[config.mk]
export PLATFORM = ihp-sg13g2
export DESIGN_NAME = seq_scan_ctrl
export DESIGN_NICKNAME = d
export VERILOG_FILES = /design/src/rtl/seq_scan_ctrl.sv
export SDC_FILE = /design/constraint.sdc
export NUM_CORES = 1
export LEC_CHECK = 0
export BUFFER_PORTS_ARGS = -buffer_cell sg13g2_buf_2
export CORE_MARGIN = 24
export CORE_UTILIZATION = 30
export CTS_CLUSTER_SIZE = 7
export DETAILED_ROUTE_END_ITERATION = 6
export HOLD_SLACK_MARGIN = 0.02
export SYNTH_ARGS = -nofsm -noshare
export SYNTH_HDL_FRONTEND = slang
export SYNTH_SLANG_ARGS = --single-unit
[constraint.sdc]
create_clock -name clk -period 2.1 [get_ports clk]
set_input_delay 0.21 -clock clk [delete_from_list [all_inputs] [get_ports clk]]
set_output_delay 0.21 -clock clk [all_outputs]
set_load 0.005 [all_outputs]
[src/rtl/seq_scan_ctrl.sv]
// Scan controller: serialises one word LSB-first into a sequence detector,
// drains it for N cycles and counts the detector's valid cycles.
module seq_scan_ctrl #(
   parameter int N  = 3,
   parameter int W  = 8,
   parameter int CW = 4
) (
   input  logic          clk,
   input  logic          reset_n,
   input  logic          start,
   input  logic          abort,
   input  logic [W-1:0]  word,
   input  logic [N-1:0]  pattern,
   input  logic          valid,
   output logic          a,
   output logic [N-1:0]  seq,
   output logic          det_reset_n,
   output logic          busy,
   output logic          done,
   output logic [CW-1:0] match_count
);

   localparam int MAXL = (W > N) ? W : N;
   localparam int IW   = (MAXL > 2) ? $clog2(MAXL) : 1;

   typedef enum logic [2:0] {
      S_IDLE  = 3'd0,
      S_CLEAR = 3'd1,
      S_SHIFT = 3'd2,
      S_FLUSH = 3'd3,
      S_DONE  = 3'd4
   } state_t;

   state_t        r_state;
   state_t        w_state_nxt;
   logic [IW-1:0] r_bit_idx;
   logic [IW-1:0] w_idx_nxt;
   logic [W-1:0]  r_word;
   logic [W-1:0]  w_word_nxt;
   logic [N-1:0]  r_pat;
   logic [N-1:0]  w_pat_nxt;
   logic [CW-1:0] r_count;
   logic [CW-1:0] w_count_nxt;
   logic [CW-1:0] w_count_inc;
   logic          r_a;
   logic          w_a_nxt;
   logic          r_busy;
   logic          r_done;

   // Next-state, index, latch and saturating-count logic
   always_comb begin
      w_state_nxt = r_state;
      w_idx_nxt   = r_bit_idx;
      w_word_nxt  = r_word;
      w_pat_nxt   = r_pat;
      w_count_nxt = r_count;
      if (r_count == {CW{1'b1}}) begin
         w_count_inc = r_count;
      end else begin
         w_count_inc = r_count + CW'(1);
      end
      case (r_state)
         S_IDLE: begin
            // abort takes priority over a simultaneous start
            if (start && !abort) begin
               w_state_nxt = S_CLEAR;
               w_word_nxt  = word;
               w_pat_nxt   = pattern;
               w_count_nxt = {CW{1'b0}};
               w_idx_nxt   = {IW{1'b0}};
            end else begin
               w_state_nxt = S_IDLE;
            end
         end
         S_CLEAR: begin
            if (abort) begin
               w_state_nxt = S_IDLE;
               w_count_nxt = {CW{1'b0}};
            end else begin
               w_state_nxt = S_SHIFT;
               w_idx_nxt   = {IW{1'b0}};
            end
         end
         S_SHIFT: begin
            if (abort) begin
               w_state_nxt = S_IDLE;
               w_count_nxt = {CW{1'b0}};
               w_idx_nxt   = {IW{1'b0}};
            end else begin
               if (valid) begin
                  w_count_nxt = w_count_inc;
               end else begin
                  w_count_nxt = r_count;
               end
               if (r_bit_idx == IW'(W - 1)) begin
                  w_state_nxt = S_FLUSH;
                  w_idx_nxt   = {IW{1'b0}};
               end else begin
                  w_idx_nxt   = r_bit_idx + IW'(1);
               end
            end
         end
         S_FLUSH: begin
            if (abort) begin
               w_state_nxt = S_IDLE;
               w_count_nxt = {CW{1'b0}};
               w_idx_nxt   = {IW{1'b0}};
            end else begin
               if (valid) begin
                  w_count_nxt = w_count_inc;
               end else begin
                  w_count_nxt = r_count;
               end
               if (r_bit_idx == IW'(N - 1)) begin
                  w_state_nxt = S_DONE;
                  w_idx_nxt   = {IW{1'b0}};
               end else begin
                  w_idx_nxt   = r_bit_idx + IW'(1);
               end
            end
         end
         S_DONE: begin
            w_state_nxt = S_IDLE;
         end
         default: begin
            w_state_nxt = S_IDLE;
            w_idx_nxt   = {IW{1'b0}};
         end
      endcase
   end

   // Serial bit for the coming cycle, taken from the already-latched word
   always_comb begin
      if (w_state_nxt == S_SHIFT) begin
         w_a_nxt = r_word[w_idx_nxt];
      end else begin
         w_a_nxt = 1'b0;
      end
   end

   // State and registered-output update
   always_ff @(posedge clk or negedge reset_n) begin
      if (!reset_n) begin
         r_state   <= S_IDLE;
         r_bit_idx <= {IW{1'b0}};
         r_word    <= {W{1'b0}};
         r_pat     <= {N{1'b0}};
         r_count   <= {CW{1'b0}};
         r_a       <= 1'b0;
         r_busy    <= 1'b0;
         r_done    <= 1'b0;
      end else begin
         r_state   <= w_state_nxt;
         r_bit_idx <= w_idx_nxt;
         r_word    <= w_word_nxt;
         r_pat     <= w_pat_nxt;
         r_count   <= w_count_nxt;
         r_a       <= w_a_nxt;
         r_busy    <= (w_state_nxt != S_IDLE);
         r_done    <= (w_state_nxt == S_DONE);
      end
   end

   // Detector reset must track reset_n asynchronously, so it is decoded here
   assign det_reset_n = reset_n & (r_state != S_CLEAR);
   assign a           = r_a;
   assign seq         = r_pat;
   assign busy        = r_busy;
   assign done        = r_done;
   assign match_count = r_count;

endmodule
Word level (Yosys, flattened, before mapping)
Index checks and enable logic that the tools add are counted.

$add $sub $neg: 2. Magnitude comparators: 1. Eq/ne operators: 14. Mux-type cells: 23. Bitwise gates (word level): 1. Reduce and logical (&&, ||, !) cells: 8.

Operators with widths (count): 2-to-1 mux 3 bit (10); 2-to-1 mux 4 bit (5); case mux 3 bit (5 select lines) (1); equality test 3 x 2 -> 1 bit, second input constant (4); case mux 3 bit (4 select lines) (1); case mux 4 bit (3 select lines) (1); equality test 3 bit, second input constant (3); != test 3 x 1 -> 1 bit, second input constant (2); nonzero test 3 bit (2); AND reduction 5 bit (1); adder 4 x 1 -> 4 bit, second input constant (1); equality test 4 bit, second input constant (1); < comparator 3 x 4 -> 1 bit, second input constant (1); != test 2 bit, second input constant (2); adder 3 x 1 -> 3 bit, second input constant (1); binary-select mux 1 bit (select 3 bit) (1); equality test 3 x 1 -> 1 bit, second input constant (1); zero test 3 bit (1); 2-to-1 mux 1 bit (3); != test 3 bit, second input constant (1); 2-to-1 mux 2 bit (1); AND reduction 2 bit (1); OR reduction 2 bit (1); bitwise AND 1 bit (1); 2 further kinds (2).

Bits in registers: 24. Input port bits: 16. Word-level logic and storage cells: 57.

Logic depth before layout (Yosys ltp)
Gate-level depths: netlist of the first run.

Word-level depth: 7. Mapped depth: 8.

Worst setup path before layout of the first run
Ideal clock, no wire load.

Path type: register -> register. Start: register done (netlist name). End: register r_a (netlist: a). Arrival time: 1.069 ns. Setup slack: 0.912 ns. Cell stages (with the launch flop): 9. Path buffers: 1. Clock period less this slack: 1.188 ns. Cells stage by stage: dfrbpq_1 buf_16 nor2_2 nand3_1 mux2_2 inv_4 mux4_1 and3_1 a21o_1.

RTL lines: to (signal assigned) (line 158) `r_a <= w_a_nxt;`; to (decl) (line 45) `logic r_a;`.

Final worst setup path of the first run
Start: register r_state[1]. End: register r_a (netlist: a).

Word-level cells in the longest chain between the ends: 5. Elaborated cells between the ends (all ways): 15.

RTL lines: from (decl) (line 34) `state_t r_state;`; from (signal assigned) (line 153) `r_state <= w_state_nxt;`; equality test 3 bit (tied with other cells) (line 62) `case (r_state)`; case mux 3 bit (5 select lines) * (line 62); net w_idx_nxt[0] (line 37) `logic [IW-1:0] w_idx_nxt;`; binary-select mux 1 bit (select 3 bit) * (line 135) `w_a_nxt = r_word[w_idx_nxt];`; 2-to-1 mux 1 bit (not written as such) * (line 135); 2-to-1 mux 1 bit * (line 134) `if (w_state_nxt == S_SHIFT) begin`; net w_a_nxt (line 46) `logic w_a_nxt;`.

The timed path passes the listed nets; every way through them passes the cells marked *. The select of a mux whose other input is x is not followed. A chain may end at the register's enable or synchronous reset.

==> results of run 1 <==
## routing by layer
| metal | vias up | GRT usage [%] | part of all wire, % |
|---|---|---|---|
| Metal5 | - | 0 | 0.13 |
| Metal4 | 2 | 0 | 0.053 |
| Metal3 | 6 | 5.605 | 52 |
| Metal2 | 416 | 6.509 | 48 |
| Metal1 | 520 | - | - |
## synth_stat cells (all sizes together)
| master | instances |
|---|---|
| and3 | 1 |
| nor2 | 8 |
| dfrbpq | 23 |
| a22oi | 4 |
| xnor2 | 1 |
| a21o | 5 |
| nand3b | 2 |
| a21oi | 6 |
| o21ai | 7 |
| and2 | 4 |
| inv | 10 |
| nand2 | 4 |
| mux4 | 1 |
| nand3 | 8 |
| nor4 | 2 |
| nor3 | 6 |
| mux2 | 13 |
| buf | 4 |
| nand4 | 2 |
| a221oi | 1 |
| nand2b | 6 |
| nor2b | 4 |
## worst min path at each step
stage | endpoint | from | slack, ns | depth (start not counted)
after floorplan | r_word[5] | r_word[5] | 0.30 | 1
after global placement | r_state[1] | r_state[1] | 0.30 | 1
after detailed placement | r_state[1] | r_state[1] | 0.31 | 1
after CTS | seq[2] | reset_n | 0.20 | 1
after global routing | seq[2] | reset_n | 0.19 | 1
final | seq[2] | reset_n | 0.21 | 1
## flip-flops by register name, summed over array words and instances, names as in the netlist
name and flops:
seq 3, done 1, r_word 8, busy 1, a 1, r_bit_idx 3
match_count 4, r_state 2
## power by group
part           internal, mW  total (mW)  switching (mW)
logic                0.0768       0.134          0.0569
registers             0.669       0.695          0.0254
clock network        0.0891       0.180          0.0902
total                 0.835        1.01           0.173
## cells by family (layout without fill, tap and decap cells)
| logic type | Yosys count | after routing |
|---|---|---|
| simple gates | 47 | 47 |
| compound gates | 23 | 23 |
| flops | 23 | 23 |
| mux | 14 | 14 |
| buf+inv | 14 | 49 |
| xor+xnor | 1 | 1 |
## metrics by stage
| step | util, % | setup slack [ns] | total power, mW | std cells |
|---|---|---|---|---|
| 6_report | 35.14 | 0.7089 | 1.008 | 157 |
| 2_1_floorplan | - | 0.9125 | 0.7870 | 122 |
| 3_5_place_dp | 34.05 | 0.7282 | 0.8380 | 151 |
| 3_3_place_gp | 34.05 | 0.7813 | 0.8373 | 151 |
| 5_1_grt | 35.14 | 0.5822 | 1.051 | 157 |
| 4_1_cts | 35.14 | 0.7103 | 1.016 | 157 |
## area by class of cell
type	instances	area, sq um
clock buffer	5	72.58
clock inverter	1	5.443
fill	444	4634
inverter	10	59.88
multi-input combinational	85	959.8
sequential	23	1127
timing repair buffer	33	286.7
==> flow_summary.ini, run 1 <==
[routing]
ant_nets = 0
vias_per_cell = 6.013
num_vias = 944
first_iter_violations = 26
wl_metal4_microns = 2
metal3_wirelength_microns = 1953
drt_first_pass_iters = 4
drc = 0
wl_per_cell_microns = 24.10
wl_metal2_microns = 1821
drt-total-wl_microns = 3783

[setup_path]
r2r_end = a
crit_chain = buf_1, nor2_1, a22oi_1, mux2_2, inv_4, mux4_1, and3_1, a21o_1
path_class = reg2reg
critPathTopFamily = multiplexers
crit_buf_inv = 2
cpPeakStageDelay_ns = 0.21
startpoint_type = register
crit_start = r_state[1]
reg2reg_depth = 8
r2r-start = r_state[1]
cp-endpoint = a
crit_path_end_kind = register
r2r_slack_ns = 0.71
cp.arrival_ns = 1.47
cp.depth = 8
crit_slowest_cell = dfrbpq_1
worstPathMaxFanout = 8
worstPathRequired_ns = 2.18

[synth]
ys_ff_latch = 23
synth.area.mux_share_pct = 12.36
syn_nets = 138
syn_inst = 122
synth-xor-area-share_pct = 0.6505
synth-simple-area-share_pct = 19.27
yosysSeqAreaShare_pct = 50.49
syn-cell-area_sq_um = 2232
yosysUniqueCellTypes = 28
yosys_warnings = 1
synth_compound_area_share_pct = 10.73
yosysTopAreaCellShare_pct = 50.49
synth_area_per_cell_sq_um = 18.29
synth_area_leaders = dfrbpq_1, mux2_1, nand3_1, a21o_1, o21ai_1
yosys.area.top_type = dfrbpq_1
synth_comb_area_leader = simple AND/OR/NAND/NOR gates

[worst_hold_path]
min_path_type = in2async

[sta]
slew_violations = 0
slew_headroom_pct = 85.98
clock_skew_ns = 0.004270
fin_crit_sh_pct = 66.24
tightest_slew_ns = 0.3514
tns_ns = 0
setup-violations-final = 0
drv_fanout = 0
max_freq_ghz = 0.7189
whs_ns = 0.2077
final_hold_viol_count = 0
period_needed_ns = 1.391
rsz0062_at_grt = no

[clock_network]
cts_tree = built
cts_resized = 0
insertion_delay_ns = 0.19
cts_hold_buf = 0
clock_sinks = 23
cts_inserted_buffers = 5
path_clk_slew_ns = 0.04
cts_root_buffer = buf_4
h-tree-depth = 2
cts_buffer_depth = 2
postCtsSetupBuffers = 0

[layout]
layout_common_cells = buf_2, dfrbpq_1, mux2_1
area_growth_pct = 12.52
fin_nets = 174
antenna_cells = 0
layout_commonest_cell = buf_2
drive_gt1_share_pct = 22.29
final_area_sq_um = 2511

[grt]
gr-total-overflow = 0
grt_max_degree = 9
grt_pass1_vias = 980
antenna_found_initial = 0
grt.total_usage_pct = 3.011
grt_first_pass_wirelength_microns = 5868

[power]
peakVddDrop_uv = 3145
p_leak_nw = 304.5
power.density_nw_per_um2 = 401.4

[die]
die_y_microns = 134.3
tapCellCount = 0
io_pins = 27
std_cell_rows = 22
die_area_sq_um = 18020
initial_utilization_pct = 31.23
core_area_sq_um = 7145
die_w_microns = 134.3

[place]
placed_cell_area_sq_um = 2433
io_buffers = 26
hpwl_microns = 3020
routabilityCongestion = 0.4972

[job]
drv_cap = 0

[outcome]
outcome = finished, final reports clean
(Power assumes the default switching activity.)
==> inputs of run 2 (changes only) <==
- clock period: 2.1 -> 1.3 ns (I/O delays scaled with it)
==> run 2 against run 1 <==
- first-iteration DRC count down 31%
- routed wire length up 4.4%
- highest routed layer is now Metal4
- combinational power up 69%
- sequential power up 61%
- clock-buffer cell count unchanged
- critical endpoint unchanged
- worst setup slack worse by 0.59 ns
==> flow_summary.ini, run 2 (same netlist as run 1, synthesis figures left out) <==
[place]
routabilityCongestion = 0.4967
io_buffers = 26
hpwl_microns = 3231
dp.cells = 156

[layout]
area_growth_pct = 15.20
drive_gt1_share_pct = 21.82
layout_commonest_cell = buf_2
fin_cells = 165
regMostFlops = r_word
layout_common_cells = buf_2, dfrbpq_1, buf_1
largest_reg_flops = 8
antenna_cells = 0
final_util_pct = 35.98
fin_nets = 182

[sta]
final_hold_viol_count = 0
slew_violations = 0
clock_skew_ns = 0.005725
max_freq_ghz = 0.8438
tns_ns = 0
fin_crit_sh_pct = 91.16
slew_headroom_pct = 91.49
drv_fanout = 0
rsz0062_at_grt = no
setup-violations-final = 0
tightest_slew_ns = 0.2134
period_needed_ns = 1.185

[setup_path]
critPathTopFamily = multiplexers
cp.depth = 7
crit_start = r_state[1]
r2r-start = r_state[1]
crit_chain = buf_1, nand3_1, mux2_2, inv_4, mux4_1, and3_1, a21o_1
cp-endpoint = a
r2r_end = a
crit_path_end_kind = register
startpoint_type = register
path_class = reg2reg
crit_slowest_cell = dfrbpq_1
cp.arrival_ns = 1.26
reg2reg_depth = 7
crit_buf_inv = 2
cpPeakStageDelay_ns = 0.22
r2r_slack_ns = 0.11
worstPathMaxFanout = 6
worstPathRequired_ns = 1.38

[grt]
antenna_found_initial = 0
grt.total_usage_pct = 3.090
gr-total-overflow = 0
grt_first_pass_wirelength_microns = 6184
grt_pass1_vias = 989
grt_max_degree = 9

[clock_network]
h-tree-depth = 2
insertion_delay_ns = 0.19
cts_buffer_depth = 2
cts_root_buffer = buf_4
cts_hold_buf = 0
path_clk_slew_ns = 0.05
clock_sinks = 23
cts_tree = built
cts_inserted_buffers = 5

[die]
initial_utilization_pct = 31.23
core_area_sq_um = 7145
die_area_sq_um = 18020
die_y_microns = 134.3
die_w_microns = 134.3
std_cell_rows = 22
tapCellCount = 0
io_pins = 27

[routing]
drt_first_pass_iters = 2
num_vias = 920
wl_per_cell_microns = 23.93
metal3_wirelength_microns = 1938
first_iter_violations = 18
ant_nets = 0
drt-total-wl_microns = 3949
drc = 0
wl_metal2_microns = 1990
wl_metal4_microns = 20
vias_per_cell = 5.576

[power]
peakVddDrop_uv = 3657
p_leak_nw = 294.4
power.density_nw_per_um2 = 634.4

[worst_hold_path]
min_path_type = in2reg

[outcome]
outcome = finished, final reports clean

[job]
drv_cap = 0
-- run 2: what timing repair did --
item                                    CTS  global route
gates resized for setup                   0             1
endpoints found under the setup margin    0             1
setup buffers                             0             3
-- run 2: metal layers --
layer / part of all wire [%] / GRT usage (%) / vias to the layer above
Metal1: - / - / 532
Metal2: 50 / 6.795 / 384
Metal3: 49 / 5.665 / 4
Metal4: 0.51 / 0 / 0
Metal5: 0 / 0 / -
-- run 2: cell type report --
| class | count | area, sq um |
|---|---|---|
| timing repair buffer | 41 | 344.7 |
| fill | 474 | 4574 |
| sequential | 23 | 1129 |
| clock buffer | 5 | 72.58 |
| multi-input combinational | 85 | 959.8 |
| clock inverter | 1 | 5.443 |
| inverter | 10 | 59.88 |
-- run 2: power breakdown --
part	switching, mW	total (mW)	internal, mW
Sequential	0.0389	1.12	1.08
Combinational	0.0955	0.226	0.130
Clock	0.141	0.285	0.144
Total	0.275	1.63	1.36
-- run 2: worst register-to-register path, delay by kind of cell (launching register included) --
kind,cells,stage delay (ns)
AOI/OAI and AO/OA,1,0.10
buffers and inverters,2,0.18
DFF,1,0.22
muxes,2,0.39
and+or+nand+nor,2,0.19
-- run 2: how the worst min path moves through the flow --
| stage | from | to | slack (ns) | cells past startpoint |
|---|---|---|---|---|
| finish | pattern[0] | seq[0] | 0.13 | 2 |
| global route | word[4] | r_word[4] | 0.12 | 2 |
| CTS | pattern[0] | seq[0] | 0.13 | 2 |
| detailed placement | seq[2] | seq[2] | 0.31 | 1 |
| global placement | seq[2] | seq[2] | 0.31 | 1 |
| floorplan | reset_n | a | 0.23 | 0 |
-- run 2: through the flow --
step           area, sq um  hold slack (ns)  power, mW  worst slack [ns]
2_1_floorplan         2232           0.2270      1.271            0.1125
4_1_cts               2547           0.1271      1.646           0.07161
6_report              2571           0.1336      1.631            0.1149
5_1_grt               2571           0.1219      1.708           0.01877
3_3_place_gp          2469           0.3102      1.358            0.1400
3_5_place_dp          2469           0.3113      1.360           0.08955
==> inputs of run 3 (changes only) <==
- clock period: 1.3 -> 1.1 ns (I/O delays scaled with it)
==> run 3 against run 2 <==
- the flow now finishes with violations (negative setup slack)
- combinational power grew 36%
- clock-buffer cell count increased by 2
- via count rose by 16%
- die area did not move
- fmax is 3.7% higher
- worst setup slack worse by 0.16 ns
- global-route usage increased by 0.23 points
- core utilization rose by 3.7 points
- clock power increased by 31%
- sequential cell count unchanged
- routed wire length increased by 5.4%
- cell count rose by 16%
- critical path type unchanged
- largest cell class unchanged
- highest routed layer unchanged
==> flow_summary.ini, run 3 (same netlist as run 1, synthesis figures left out) <==
[outcome]
outcome = finished with violations
violations = negative setup slack

[clock_network]
cts_root_buffer = buf_4
insertion_delay_ns = 0.19
cts_inserted_buffers = 5
cts_hold_buf = 0
cts_tree = built
h-tree-depth = 2
cts_buffer_depth = 2
path_clk_slew_ns = 0.05
clock_sinks = 23

[grt]
grt_first_pass_wirelength_microns = 6559
grt.total_usage_pct = 3.316
grt_pass1_vias = 1101
grt_max_degree = 9
gr-total-overflow = 0
antenna_found_initial = 0

[routing]
num_vias = 1066
vias_per_cell = 5.552
wl_metal2_microns = 2099
drt-total-wl_microns = 4164
first_iter_violations = 41
ant_nets = 0
metal3_wirelength_microns = 2026
drt_first_pass_iters = 4
drc = 0
wl_metal4_microns = 37
wl_per_cell_microns = 21.69

[layout]
layout_common_cells = buf_1, buf_2, dfrbpq_1
multiInputGateArea_sq_um = 994.3
drive_gt1_share_pct = 24.48
layout_commonest_cell = buf_1
final_util_pct = 39.64
largest_reg_flops = 8
seqCellArea_sq_um = 1132
area_growth_pct = 26.91
regMostFlops = r_word
fin_cells = 192
fillers = 456
fin_nets = 207
antenna_cells = 0

[sta]
slew_violations = 0
final_hold_viol_count = 0
worst_slack_ns = -0.04278
drv_fanout = 0
period_needed_ns = 1.143
clock_skew_ns = 0.004122
fin_crit_sh_pct = 103.9
setup-violations-final = 1
whs_ns = 0.1018
slew_headroom_pct = 90.88
tightest_slew_ns = 0.2287
rsz0062_at_grt = yes
max_freq_ghz = 0.8751

[setup_path]
crit_start = done
worstPathRequired_ns = 1.18
worstPathMaxFanout = 7
crit_path_end_kind = register
cp-endpoint = a
r2r_slack_ns = -0.04
r2r-start = done
reg2reg_depth = 7
cp.arrival_ns = 1.22
startpoint_type = register
r2r_end = a
path_class = reg2reg

[power]
p_leak_nw = 283.2
p_comb_share_pct = 15.3
p_int_mw = 1.647
power.density_nw_per_um2 = 707.3
p_sw_uw = 356.4
peakVddDrop_uv = 6538
power.total_mw = 2.003
clock_power_share_pct = 18.7
switching_share_pct = 17.79
seqPwrFrac_pct = 66.0

[place]
hpwl_microns = 3381
routabilityCongestion = 0.4980
io_buffers = 26
dp.cells = 180
dpl_worst_slack_ns = -0.04628

[die]
std_cell_rows = 22
die_y_microns = 134.3
io_pins = 27
die_w_microns = 134.3
tapCellCount = 0
initial_utilization_pct = 31.23
core_area_sq_um = 7145
die_area_sq_um = 18020

[job]
drv_cap = 0

[worst_hold_path]
min_path_type = in2reg
min-delay-start = pattern[2]
-- run 3: cell count changes in the layout (fill, tap and decap cells not counted), sizes merged --
| cell | change |
|---|---|
| buf | +27 |
-- run 3: layout make-up --
| class | instances | area share [%] |
|---|---|---|
| repair buffers | 66 | 19.54 |
| flip-flops and latches | 23 | 39.97 |
| clock buffers | 7 | 3.075 |
| clock inverters | 1 | 0.1922 |
| multi-input cells | 85 | 35.11 |
| inverters | 10 | 2.114 |
-- run 3: layer usage --
metal   vias to the layer above  global-route usage [%]  part of all wire, %
Metal5                        -                       0                    0
Metal4                        0                       0                 0.89
Metal3                        9                   5.864                   49
Metal2                      470                   7.573                   50
Metal1                      587                       -                    -
-- run 3: worst min path at each step --
stage	slack (ns)	depth (start not counted)	endpoint
after floorplan	0.21	0	a
after global routing	0.09	2	r_word[2]
final	0.10	2	seq[2]
after detailed placement	0.30	2	r_word[5]
after global placement	0.30	2	r_word[4]
after CTS	0.09	2	r_word[5]
-- run 3: what timing repair did --
item	CTS	global route
setup buffers	1	3
cloned	0	0
resized for setup	6	4
pin swaps	1	4
endpoints found under the setup margin	1	13
-- run 3: through the flow --
stage / area (sq um) / TNS, ns
after floorplan: 2234 / -0.04916
after global placement: 2664 / -0.009536
after detailed placement: 2664 / -0.04628
after CTS: 2791 / -0.01259
after global routing: 2832 / -0.09795
final: 2832 / -0.04278
-- run 3: power by group through the flow --
stage               Sequential, mW  Clock (mW)  Combinational, mW
floorplan                     1.33           0              0.177
detailed placement            1.34           0              0.297
finish                        1.32       0.374              0.307
CTS                           1.33       0.391              0.304
global route                  1.34       0.414              0.340
global placement              1.33           0              0.294
-- run 3: critical path, stage by stage (launching register included) --
cell and delay (ns):
dfrbpq_2 0.22, nor2_2 0.10, nand3_1 0.11, mux2_2 0.18, inv_4 0.03, mux4_1 0.21
and3_1 0.09, a21o_1 0.10
